--- src/rtl/module_display_scan_ctrl_pkg.sv ---
// Shared constants and types for the 7-segment scan controller.
// Segment words are active-low, bit order {g,f,e,d,c,b,a}.
package pkg_display;

   localparam logic [6:0] SEG_BLANK = 7'h7F;
   localparam logic [6:0] SEG_DASH  = 7'b0111111;

   localparam logic [6:0] SEG_0 = 7'b1000000;
   localparam logic [6:0] SEG_1 = 7'b1111001;
   localparam logic [6:0] SEG_2 = 7'b0100100;
   localparam logic [6:0] SEG_3 = 7'b0110000;
   localparam logic [6:0] SEG_4 = 7'b0011001;
   localparam logic [6:0] SEG_5 = 7'b0010010;
   localparam logic [6:0] SEG_6 = 7'b0000010;
   localparam logic [6:0] SEG_7 = 7'b1111000;
   localparam logic [6:0] SEG_8 = 7'b0000000;
   localparam logic [6:0] SEG_9 = 7'b0010000;

   typedef enum logic {
      S_BLANK = 1'b0,
      S_DRIVE = 1'b1
   } state_t;

endpackage

--- src/rtl/module_display_scan_ctrl_bcd_to_7seg.sv ---
// Combinational BCD nibble to active-low 7-segment decoder.
// Non-decimal nibbles (A-F) render as a dash.
module module_bcd_to_7seg
   import pkg_display::*;
(
   input  logic [3:0] nibble,
   output logic [6:0] seg
);

   always_comb begin
      case (nibble)
         4'd0:    seg = SEG_0;
         4'd1:    seg = SEG_1;
         4'd2:    seg = SEG_2;
         4'd3:    seg = SEG_3;
         4'd4:    seg = SEG_4;
         4'd5:    seg = SEG_5;
         4'd6:    seg = SEG_6;
         4'd7:    seg = SEG_7;
         4'd8:    seg = SEG_8;
         4'd9:    seg = SEG_9;
         default: seg = SEG_DASH;
      endcase
   end

endmodule

--- src/rtl/module_display_scan_ctrl.sv ---
// Time-multiplexed 7-segment scan controller with tear-free frame commit.
// Optional leading-zero suppression: define DISPLAY_LZ_SUPPRESS_EN.
module module_display_scan_ctrl
   import pkg_display::*;
#(
   parameter int DIGITS          = 2,
   parameter int DISPLAY_REFRESH = 27000,
   parameter int BLANK_CYCLES    = 270
) (
   input  logic                clk_i,
   input  logic                rst_i,
   input  logic [4*DIGITS-1:0] bcd_i,
   input  logic                bcd_valid_i,
   output logic                bcd_ready_o,
   output logic [DIGITS-1:0]   anodo_o,
   output logic [6:0]          catodo_o,
   output logic                frame_done_o,
   output state_t              state_o
);

   localparam int CW = (DISPLAY_REFRESH > 1) ? $clog2(DISPLAY_REFRESH) : 1;
   localparam int DW = (DIGITS > 1) ? $clog2(DIGITS) : 1;
   localparam logic [CW-1:0] CNT_LAST   = CW'(DISPLAY_REFRESH - 1);
   localparam logic [CW-1:0] BLANK_LAST = CW'(BLANK_CYCLES - 1);
   localparam logic [DW-1:0] DIG_LAST   = DW'(DIGITS - 1);

   state_t              state, state_nxt;
   logic [CW-1:0]       cnt, cnt_nxt;
   logic [DW-1:0]       digit, digit_nxt;
   logic [4*DIGITS-1:0] disp, disp_nxt;
   logic [4*DIGITS-1:0] pend;
   logic                pend_full, pend_full_nxt;
   logic                boundary, transfer;
   logic [3:0]          nib_sel;
   logic [6:0]          seg_dec;
   logic                lz_blank;
   logic [DIGITS-1:0]   anodo_nxt;
   logic [6:0]          catodo_nxt;

   // Handshake: a word transfers on any edge where bcd_valid_i and
   // bcd_ready_o are both high; ready stays low while the pending buffer
   // is full, so later valids are ignored rather than overwriting it.
   assign transfer = bcd_valid_i && bcd_ready_o;
   assign boundary = (cnt == CNT_LAST) && (digit == DIG_LAST);
   assign state_o  = state;

   always_comb begin
      cnt_nxt   = (cnt == CNT_LAST) ? '0 : cnt + 1'b1;
      digit_nxt = digit;
      state_nxt = state;
      if (cnt == CNT_LAST)
         digit_nxt = (digit == DIG_LAST) ? '0 : digit + 1'b1;
      if (state == S_BLANK && cnt == BLANK_LAST)
         state_nxt = S_DRIVE;
      else if (state == S_DRIVE && cnt == CNT_LAST)
         state_nxt = S_BLANK;

      disp_nxt      = (boundary && pend_full) ? pend : disp;
      pend_full_nxt = pend_full;
      if (transfer)
         pend_full_nxt = 1'b1;
      else if (boundary)
         pend_full_nxt = 1'b0;
   end

   // Outputs are computed from next-state so the registered pins line up
   // with the FSM/counter/digit registers in the same cycle.
   always_comb begin
      nib_sel   = '0;
      anodo_nxt = '1;
      for (int k = 0; k < DIGITS; k++) begin
         if (digit_nxt == DW'(k)) begin
            nib_sel = disp_nxt[4*k +: 4];
            if (state_nxt == S_DRIVE)
               anodo_nxt[k] = 1'b0;
         end
      end
   end

`ifdef DISPLAY_LZ_SUPPRESS_EN
   logic zero_run;
   always_comb begin
      lz_blank = 1'b0;
      zero_run = 1'b1;
      for (int k = DIGITS - 1; k >= 1; k--) begin
         zero_run = zero_run && (disp_nxt[4*k +: 4] == 4'd0);
         if (digit_nxt == DW'(k) && zero_run)
            lz_blank = 1'b1;
      end
   end
`else
   assign lz_blank = 1'b0;
`endif

   module_bcd_to_7seg u_dec (
      .nibble (nib_sel),
      .seg    (seg_dec)
   );

   assign catodo_nxt = (state_nxt == S_DRIVE && !lz_blank) ? seg_dec : SEG_BLANK;

   always_ff @(posedge clk_i) begin
      if (rst_i) begin
         state        <= S_BLANK;
         cnt          <= '0;
         digit        <= '0;
         disp         <= '0;
         pend         <= '0;
         pend_full    <= 1'b0;
         bcd_ready_o  <= 1'b1;
         frame_done_o <= 1'b0;
         anodo_o      <= '1;
         catodo_o     <= SEG_BLANK;
      end else begin
         state        <= state_nxt;
         cnt          <= cnt_nxt;
         digit        <= digit_nxt;
         disp         <= disp_nxt;
         if (transfer)
            pend <= bcd_i;
         pend_full    <= pend_full_nxt;
         bcd_ready_o  <= !pend_full_nxt;
         frame_done_o <= boundary;
         anodo_o      <= anodo_nxt;
         catodo_o     <= catodo_nxt;
      end
   end

endmodule

--- config.mk ---
export PLATFORM = ihp-sg13g2
export DESIGN_NAME = module_display_scan_ctrl
export DESIGN_NICKNAME = d
export VERILOG_FILES = /design/src/rtl/module_display_scan_ctrl_pkg.sv /design/src/rtl/module_display_scan_ctrl_bcd_to_7seg.sv /design/src/rtl/module_display_scan_ctrl.sv
export SDC_FILE = /design/constraint.sdc
export NUM_CORES = 1
export LEC_CHECK = 0
export BUFFER_PORTS_ARGS = -buffer_cell sg13g2_buf_2
export CORE_MARGIN = 24
export CORE_UTILIZATION = 50
export CTS_CLUSTER_DIAMETER = 200
export DETAILED_ROUTE_END_ITERATION = 12
export PLACE_DENSITY = 0.81
export SLEW_MARGIN = 5
export SYNTH_ARGS = -nofsm -noshare
export SYNTH_HDL_FRONTEND = slang
export SYNTH_SLANG_ARGS = --single-unit
--- constraint.sdc ---
create_clock -name clk_i -period 2.21 [get_ports clk_i]
set_input_delay 0.3315 -clock clk_i [delete_from_list [all_inputs] [get_ports clk_i]]
set_output_delay 0.3315 -clock clk_i [all_outputs]
set_load 0.005 [all_outputs]
After elaboration in Yosys (flattened, before gate mapping)
Memory sizes are Yosys's and may differ from the RTL's. A register that Yosys moved wholly into a read port is not among the register bits.
Index checks and enable logic that the tools add are counted.
Word-level totals
  flip-flop bits (word level): 38
  ROM bits: 112
  input port bits: 11
  output and inout bits: 12
  memories: 1
Operators by class
  add/subtract/negate cells: 2
  equality and inequality tests: 2
  multiplexer cells: 9
  bitwise operators: 3
  reductions and logical operators: 10
Memories
  (name not given): words 16, width 7, rd ports 1, clocked after memory_dff 1, wr ports 0, RTL line module_display_scan_ctrl_bcd_to_7seg.sv:11  | case (nibble)
Operators by type and width (number)
  $add A15 B1 Y15 const B: 1
  $eq A15 B15 Y1 const B: 1
  $eq A15 B9 Y1 const B: 1
  $mux W8: 1
  $reduce_or A2 Y1: 4
  $mux W1: 7
  $logic_and A1 B1 Y1: 5
  $mux W4: 1
  $not A1 Y1: 3
  $add A1 B1 Y1 const B: 1
  $logic_not A1 Y1: 1

Depth between registers and ports, before layout
Gate-level depths: netlist of the first run.
  word-level depth: 6
  gate-level depth with buffers: 9

Cells and area by module
From an unflattened synthesis of the first run, not the netlist that was laid out.
Second synthesis, totals
  cell total of the unflattened synthesis: 265
  area, all modules: 4307.3 um2
Modules (own cells, without submodules)
  module_display_scan_ctrl: instances 1, cells an instance 241, area an instance 4106.0 um2
  module_bcd_to_7seg: instances 1, cells an instance 24, area an instance 201.3 um2

Worst setup path before layout of the first run
OpenSTA, ideal clock, no wires.
  path kind: register to register
  start: register cnt[4]
  end: register catodo_o[5]
  arrival time: 1.336 ns
  path slack: 0.752 ns
  stages on the path, launching flop included: 9
  buffers on the path: 1
  period minus slack after synthesis: 1.458 ns
  cells stage by stage: dfrbpq_1 > nand3_1 > or4_1 > buf_4 > o21ai_1 > nand4_1 > nor2_2 > a21oi_1 > or3_1
Between the ends
  longest elaborated chain between the ends: 6
  elaborated cells between the ends (all ways): 13
Ends and longest elaborated chain
  start, declared: RTL line module_display_scan_ctrl.sv:28  | logic [CW-1:0] cnt, cnt_nxt;
  start signal, assigned: RTL line module_display_scan_ctrl.sv:116  | cnt <= cnt_nxt;
  $eq A15 B15 Y1: RTL line module_display_scan_ctrl.sv:44, module_display_scan_ctrl.sv:51, module_display_scan_ctrl.sv:55
  $logic_and A1 B1 Y1: RTL line module_display_scan_ctrl.sv:55  | else if (state == S_DRIVE && cnt == CNT_LAST)
  $mux W1: RTL line module_display_scan_ctrl.sv:55
  $mux W1: RTL line module_display_scan_ctrl.sv:53  | if (state == S_BLANK && cnt == BLANK_LAST)
  $not A1 Y1 (no source line)
  $reduce_or A2 Y1 (no source line)
  end, declared: RTL line module_display_scan_ctrl.sv:16  | output logic [6:0] catodo_o,
Several ways; a longest one is shown, not always the timed one.
A chain may end at the register's enable or synchronous reset.

Final worst setup path of the first run
  start: register cnt[4]
  end: register catodo_o[3]
Same word-level chain as after synthesis.

==> results by group, run 1 <==
Finish
  – Share of cells above drive strength 1: 12.54%
  – Fin cells: 327
  – Ant. Diodes: 0
  – Filler cell count: 424
  – Layout Nets: 337
  – Area of the multi-input gates: 1843 um^2
  – Register area: ~2200 um^2
  – Area delta synth->final: 14.43%

GRT
  – Vias in the first global route: 1,927
  – Grt total ovfl: 0
  – Total GRT Usage: 4.851%
  – Grt Metal4 use: 0.04715%
  – Metal2 Usage GRT: 12.14%
  – Largest net degree at the start of global routing: 9
  – First-pass GRT wire length: 10.83 mm
  – GR Metal3 Demand/Resource: 7.719%
  – Busiest metal layer after global routing: Metal2
  – Initial antenna violation count: 0

Routing
  – DRC violation total after the first TritonRoute iteration: 100
  – Routed wire length: approximately 6.4 mm
  – First-pass DRT Iterations: 4
  – Routed WL per cell: ~20 um
  – # DRC: 0
  – Routed Antenna Nets: 0
  – Vias per cell: around 5.7
  – DR vias: about 1,900

Timing
  – Unrepaired setup endpoints after global routing: false
  – Final worst-path cycle share: about three quarters
  – TNS Setup: 0 ns
  – Setup ws final: 0.5265 ns
  – Max-fanout violation count: 0
  – Worst Skew: 0.003918 ns
  – Worst relative slew slack: around 88%
  – Final slew viol count: 0
  – Worst-Margin Slew: between 0.3 and 0.4 ns
  – Final hold vios: 0
  – Final setup fails: 0
  – Fin crit period: 1.684 ns
  – Hold slack: 0.2541 ns
  – Max Fclk: 594.0 MHz

Setup path
  – Most frequent CP cell: o21ai_1
  – CP arrival: 1.78 ns
  – Worst EP required: 2.30 ns
  – Critical path, cell by cell: nand3_1 > or4_1 > o21ai_1 > nand4_1 > nor2_2 > a21oi_1 > o21ai_1
  – Delay-heaviest family, CP: simple AND/OR/NAND/NOR gates
  – Worst Path Buf+Inv: 0
  – Startpoint Class: flip-flop
  – CP max stage cell: or4_1
  – Critical Path Max Stage Delay: approximately 0.32 ns
  – Critical-path maximum fanout: 6
  – Worst Path Class, Setup: reg2reg
  – Worst Setup End Kind: flip-flop

Hold path
  – Hold crit path type: in2reg

Yosys
  – Top post-synthesis cells by count: nand2_1, dfrbpq_1, nor2_1
  – Sequential area share after synthesis: between 50 and 60%
  – Synth Area per Inst: 16.65 um^2
  – Yosys warning total: 1
  – Most frequent cell after synthesis: nand2_1
  – Mapped cell area: 4213 um^2
  – Area leader, netlist: dfrbpq_1
  – Top_reg_cell synth: dfrbpq_1
  – Most area-consuming cells after synthesis: dfrbpq_1, nand2_1, a21oi_1
  – Post-synth top area share: 52.33%
  – Yosys reg bits: 45
  – Distinct cells, synth: 36
  – Synth Instances: ~250

Clock tree
  – Clk root buf: buf_4
  – H-Tree Depth: 3
  – CTS clk-pin slew, worst paths: 0.04 ns
  – Post-CTS Setup Inserts: 0
  – Post-CTS resize count: 0
  – Num CTS Buffers: 9
  – Worst-skew pair later-pin latency: approximately 0.23 ns
  – Clk sinks: between 40 and 50
  – CTS tree: done
  – Hold Buf Count CTS: 0
  – Clock tree buffer depth: 2

Run
  – Maxcap violations: 0

Die
  – Starting Density: a little over half
  – # Taps: 0
  – Die Ht: 139.8 um
  – Width of the chip: 139.8 um
  – Row count: 23
  – Die area: 19,540 um^2
  – Core area: roughly 8000 um^2
  – I/O pins: 23

Power and ir drop
  – Total design power: 1.473 mW
  – Leak: 214.9 nW
  – Power per cell area: 305.6 nW/um^2
  – Max VDD drop: between 2 and 2.5 mV

Placed design
  – Placed insts: approximately 320
  – Worst slack at placement: between 0.5 and 0.6 ns
  – Routability Congestion: 0.4992
  – DP HPWL: 4.946 mm
  – Buffers on Ports: 22

Status
  – Status: finished clean
## metal layers
layer	vias up	wire [um]	share of wire [%]
Metal4	0	295	4.6
Metal1	998	-	-
Metal2	807	3275	51
Metal5	-	0	0
Metal3	56	2846	44
## final timing paths
check,start,depth (start not counted),slack [ns],end
setup / recovery,cnt[4],7,0.53,catodo_o[3]
hold / removal,rst_i,2,0.25,digit
setup reg to reg,cnt[4],7,0.53,catodo_o[3]
hold reg to reg,disp[1],2,0.31,disp[1]
## metrics by stage
| stage | instance area [um^2] | utilization, % |
|---|---|---|
| after detailed placement | 4674 | 58.64 |
| after CTS | 4821 | 60.48 |
| after global routing | 4821 | 60.48 |
| after global placement | 4674 | 58.64 |
| final | 4821 | 60.48 |
| after floorplan | 4532 | - |
## state kept, by name, summed over array words and instances (netlist names)
| signal | count |
|---|---|
| pend_full | 1 |
| digit | 1 |
| disp | 8 |
| cnt | 15 |
| anodo_o | 2 |
| catodo_o | 7 |
| pend | 8 |
| state_o | 1 |
| bcd_ready_o | 1 |
| frame_done_o | 1 |
## cell families after synthesis
group	share of synthesized area, %
simple gates	26.96
flops	52.33
compound gates	9.473
buf+inv	3.747
xor+xnor	5.168
mux	2.153
other cells	0.1723
## worst reg2reg max path: stages, from the launching register on
cell and delay [ns]:
dfrbpq_1 0.23, nand3_1 0.21, or4_1 0.32, o21ai_1 0.15, nand4_1 0.29, nor2_2 0.15, a21oi_1 0.10, o21ai_1 0.10
## power breakdown
group	switching (mW)	internal (mW)
Clock	0.172	0.153
Combinational	0.0277	0.0174
Sequential	0.0106	1.09
## area by class of cell
cell class	instances	share of cell area, %
Clock inverter	3	0.3387
Timing Repair Buffer	32	5.645
Inverter	5	0.5645
Multi-Input combinational cell	188	38.24
Sequential cell	45	45.73
Tie cell	45	6.775
Clock buffer	9	2.710
## layout by cell type, fill, tap and decap left out, types with 3 or more instances in the layout
cell type,count
a21oi_1,25
and2_1,4
and4_1,4
buf_1,10
buf_2,22
buf_4,9
dfrbpq_1,45
inv_1,8
mux2_1,5
nand2_1,46
nand3_1,8
nand4_1,9
nor2_1,26
nor2_2,3
nor2b_1,3
nor3_1,3
nor4_1,3
o21ai_1,12
or2_1,3
or4_1,4
tiehi,45
xnor2_1,6
xor2_1,9
Note: power is estimated with default switching activity, not from simulation.
==> inputs of run 2 (changes only) <==
Settings changed: PLACE_DENSITY 0.81 to 0.84.
Clock period 2.21 ns to 1.4 ns, I/O delays scaled along.
==> run 2 against run 1 <==
Against the previous run: the flow now finishes with violations (setup timing); non-clock buffer count rose by 45; via count rose by 9.8%; setup slack got worse by 0.61 ns; combinational power increased by 83%; worst hold slack got worse by 0.12 ns; wire length increased by 15%; sequential power rose by 58%; register-to-register slack worse by 0.61 ns; critical path type unchanged; largest power group unchanged.
==> results by group, run 2 (same netlist as run 1, synthesis figures left out) <==
Routing
  – Routed WL per cell: 19.65 um
  – Routed wire length: 7.387 mm
  – DR vias: about 2,000
  – # DRC: 0
  – First-pass DRT Iterations: 4
  – Vias per cell: between 5 and 6
  – DRC violation total after the first TritonRoute iteration: 153
  – Routed Antenna Nets: 0

Die
  – Core area: roughly 8000 um^2
  – Die area: just under 20,000 um^2
  – Die Ht: 139.8 um
  – Starting Density: 52.86%
  – # Taps: 0
  – Row count: 23
  – I/O pins: 23
  – Width of the chip: 139.8 um

Setup path
  – Worst Setup End Kind: flip-flop
  – CP arrival: around 1.6 ns
  – Critical-path maximum fanout: 6
  – Startpoint Class: flip-flop
  – Worst EP required: 1.51 ns
  – Worst Path Class, Setup: reg2reg

Clock tree
  – Clock tree buffer depth: 2
  – Hold Buf Count CTS: 0
  – Num CTS Buffers: 9
  – H-Tree Depth: 3
  – CTS clk-pin slew, worst paths: 0.05 ns
  – CTS tree: done
  – Clk sinks: 45
  – Worst-skew pair later-pin latency: 0.24 ns
  – Clk root buf: buf_4

Timing
  – Final worst-path cycle share: 105.7%
  – Final slew viol count: 0
  – Worst relative slew slack: 91.45%
  – Hold slack: roughly 0.13 ns
  – Unrepaired setup endpoints after global routing: true
  – Worst-Margin Slew: between 0.2 and 0.25 ns
  – Final hold vios: 0
  – Fin crit period: 1.479 ns
  – Worst Skew: about 0.0076 ns
  – Setup ws final: -0.07916 ns
  – Final setup fails: 8
  – Max-fanout violation count: 0
  – Max Fclk: between 600 and 700 MHz

Placed design
  – Routability Congestion: around 0.5
  – Buffers on Ports: 22
  – Worst slack at placement: -0.06809 ns
  – DP Area: 4933 um^2
  – DP HPWL: 5.425 mm

Finish
  – Area delta synth->final: 26.14%
  – Largest register FFs: 15
  – Design area: 5314 um^2
  – Most frequent cells in the layout: buf_1, tiehi, nand2_1
  – Share of cells above drive strength 1: a little under a fifth
  – Layout Nets: approximately 380
  – Post-layout util: 66.67%
  – Most common cell after layout, fill and taps aside: buf_1
  – Largest register by flop count: cnt
  – Top flop regs: cnt x15, disp x8, pend x8
  – Ant. Diodes: 0

Status
  – Failing checks: setup timing
  – Status: finished, violations left

GRT
  – Largest net degree at the start of global routing: 9
  – Initial antenna violation count: 0
  – Total GRT Usage: 5.344%
  – Vias in the first global route: 2,116
  – Grt total ovfl: 0
  – First-pass GRT wire length: between 10 and 15 mm

Power and ir drop
  – Leak: roughly 190 nW
  – Max VDD drop: 5.094 mV
  – Power per cell area: 447.9 nW/um^2

Hold path
  – Hold crit path type: in2reg

Run
  – Maxcap violations: 0
## run 2: area by class of cell
type / instances / area, um^2
clock buffers: 13 / 159.7
clock inverters: 3 / 16.33
fillers: 414 / 2656
inverters: 5 / 27.22
multi-input cells: 188 / 1920
flip-flops and latches: 45 / 2212
tie cells: 45 / 326.6
repair buffers: 77 / 653.2
## run 2: metal layers
| metal | GRT usage [%] | wire length (um) |
|---|---|---|
| Metal4 | 0.07072 | 213 |
| Metal2 | 13.63 | 4098 |
| Metal3 | 8.297 | 3075 |
| Metal5 | 0 | 0 |
## run 2: worst paths after layout
path,slack (ns),from,end,depth (start not counted)
worst max-delay path,-0.08,cnt[9],catodo_o[1],9
worst min-delay path,0.13,rst_i,pend[4],2
worst max register to register,-0.08,cnt[9],catodo_o[1],9
worst min register to register,0.30,pend[6],disp[6],2
## run 2: where the power goes
| part | switching (mW) | total, mW | internal [mW] |
|---|---|---|---|
| Clock | 0.286 | 0.560 | 0.274 |
| Combinational | 0.0502 | 0.0824 | 0.0321 |
| Sequential | 0.0126 | 1.74 | 1.73 |
| Total | 0.348 | 2.38 | 2.03 |
## run 2: critical path, stage by stage, from the launching register on
cell and delay, ns:
dfrbpq_1 0.19, nand2b_2 0.13, or4_1 0.30, buf_1 0.10
o21ai_1 0.14, a21oi_2 0.10, a21oi_2 0.16, buf_1 0.11
o21ai_1 0.05, a22oi_1 0.07
## run 2: timing repair
action / 4_1_cts / 5_1_grt
pin swaps: 10 / 17
setup buffers: 8 / 10
gates resized for setup: 5 / 14
setup endpoints to repair: 15 / 18
## run 2: stage by stage
stage | power [mW] | cells | setup TNS, ns
global placement | 1.834 | 343 | -0.003463
CTS | 2.394 | 367 | -0.1412
detailed placement | 1.838 | 343 | -0.1750
global route | 2.468 | 376 | -1.343
floorplan | 1.807 | 297 | 0
finish | 2.381 | 376 | -0.4100
==> inputs of run 3 (changes only) <==
Settings changed: CORE_UTILIZATION 50 to 28, PLACE_DENSITY 0.84 to 0.56.
==> run 3 against run 2 <==
Against the previous run: the flow still finishes with violations (setup timing); fmax rose by 3.9%; sequential share of layout area rose by 0.59 points; final cell count fell by 1.6%; global-route usage fell by 1.7 points; sequential cell count did not move; sequential power barely moved; non-clock buffer count fell by 6; core utilization fell by 30 points; setup slack improved by 0.055 ns; clock-buffer cell count did not move.
==> results by group, run 3 (same netlist as run 1, synthesis figures left out) <==
Status
  – Status: finished, violations left
  – Failing checks: setup timing

Setup path
  – Worst Setup End Kind: flip-flop
  – Critical Path Max Stage Delay: 0.19 ns
  – Delay-heaviest family, CP: simple AND/OR/NAND/NOR gates
  – CP arrival: 1.53 ns
  – Worst Path Buf+Inv: 3
  – Worst Path Class, Setup: reg2reg
  – Worst EP required: about 1.5 ns
  – Critical Path End: catodo_o[0]
  – Startpoint Class: flip-flop
  – Most frequent CP cell: buf_1
  – FF-to-FF path depth: 9
  – CP max stage cell: dfrbpq_1
  – Critical-path maximum fanout: 8
  – RR Endpoint: catodo_o[0]
  – Flop-to-flop setup slack: -0.02 ns
  – CP startpoint: cnt[6]
  – Reg2Reg Launch Point: cnt[6]
  – Critical path, cell by cell: nand3_1 > buf_1 > nor4_2 > buf_4 > nand4_1 > and4_2 > buf_1 > o21ai_1 > a22oi_1
  – Critical Path Stages: 9

Timing
  – Unrepaired setup endpoints after global routing: true
  – Final setup fails: 4
  – Fin crit period: 1.424 ns
  – Final hold vios: 0
  – Max-fanout violation count: 0
  – Worst-Margin Slew: 0.2178 ns
  – Final worst-path cycle share: 101.7%
  – Max Fclk: 702.2 MHz
  – Final slew viol count: 0
  – TNS Setup: -0.05940 ns
  – Worst Skew: 0.01371 ns
  – Worst relative slew slack: 91.31%
  – Hold slack: 0.1339 ns
  – Setup ws final: -0.02420 ns

GRT
  – First-pass GRT wire length: 11.98 mm
  – Vias in the first global route: 2,137
  – Initial antenna violation count: 0
  – Total GRT Usage: approximately 3.6%
  – Largest net degree at the start of global routing: 9
  – Grt total ovfl: 0

Hold path
  – Hold crit path type: in2reg

Routing
  – First-pass DRT Iterations: 4
  – # DRC: 0
  – DR vias: 1,969
  – Routed wire length: 7.155 mm
  – DRC violation total after the first TritonRoute iteration: 120
  – Routed Antenna Nets: 0
  – Routed WL per cell: 19.34 um
  – Vias per cell: 5.322

Finish
  – Share of cells above drive strength 1: between 10% and 20%
  – Largest register by flop count: cnt
  – Design area: 5240 um^2
  – Post-layout util: 36.53%
  – Area delta synth->final: 24.38%
  – Fin cells: 370
  – Most common cell after layout, fill and taps aside: nand2_1
  – Ant. Diodes: 0
  – Largest register FFs: 15
  – Layout Nets: ~380
  – Top flop regs: cnt x15, disp x8, pend x8
  – Most frequent cells in the layout: nand2_1, tiehi, buf_1

Power and ir drop
  – Leak: 581.3 nW
  – Logic pwr share: 3.3%
  – Net Sw Power: 0.3618 mW
  – Sw Share: between 15 and 20%
  – Power per cell area: 456.6 nW/um^2
  – Seq pwr share: approximately 73%
  – Clk network pwr share: 24.1%
  – Total design power: 2.393 mW
  – Cell internal pwr: around 2.0 mW
  – Max VDD drop: 6.646 mV

Clock tree
  – CTS clk-pin slew, worst paths: around 0.060 ns
  – CTS tree: done
  – Clock tree buffer depth: 2
  – Clk root buf: buf_4
  – Worst-skew pair later-pin latency: 0.24 ns
  – Clk sinks: 45
  – H-Tree Depth: 3
  – Hold Buf Count CTS: 0
  – Num CTS Buffers: 9

Placed design
  – Placed insts: around 340
  – Worst slack at placement: -0.04987 ns
  – DP HPWL: roughly 5.4 mm
  – Routability Congestion: 0.4933
  – DP Area: 4926 um^2
  – Buffers on Ports: 22

Die
  – Row count: 31
  – Starting Density: about 29%
  – Width of the chip: 170.7 um
  – # Taps: 0
  – I/O pins: 23
  – Core area: 14,340 um^2
  – Die Ht: 170.7 um
  – Die area: 29,130 um^2

Run
  – Maxcap violations: 0
## run 3: cell count changes in the layout (fill, tap and decap cells not counted), sizes merged
| cell | previous run | this run |
|---|---|---|
| buf | 90 | 84 |
## run 3: power by group through the flow
stage / Clock (mW) / Sequential (mW) / Combinational [mW]
after floorplan: 0 / 1.76 / 0.0511
after global placement: 0 / 1.76 / 0.0775
after detailed placement: 0 / 1.76 / 0.0781
after CTS: 0.609 / 1.74 / 0.0785
after global routing: 0.653 / 1.74 / 0.0917
final: 0.576 / 1.74 / 0.0799
## run 3: cell type report
class | count | area, um^2
clock buffer | 13 | 159.7
clock inverter | 3 | 16.33
fill | 957 | 9103
inverter | 5 | 27.22
multi-input combinational | 188 | 1889
sequential | 45 | 2212
tie | 45 | 326.6
timing repair buffer | 71 | 609.6
## run 3: per-layer routing
layer	up-vias	wire length [um]	global-route usage (%)
Metal1	1087	-	-
Metal2	869	3438	8.082
Metal3	13	3658	6.585
Metal4	0	58	0
Metal5	-	0	0
## run 3: how the worst min path moves through the flow
stage / start / cells past startpoint / to / slack [ns]
finish: rst_i / 2 / digit / 0.13
global route: bcd_i[1] / 3 / pend[1] / 0.11
CTS: rst_i / 2 / digit / 0.12
detailed placement: disp[1] / 2 / disp[1] / 0.30
global placement: pend[6] / 2 / pend[6] / 0.29
floorplan: cnt[0] / 1 / cnt[0] / 0.27
## run 3: what timing repair did
action,4_1_cts,5_1_grt
setup buffers,9,2
gates cloned,0,0
setup endpoints to repair,9,20
gates resized for setup,5,11
pin swaps,10,9
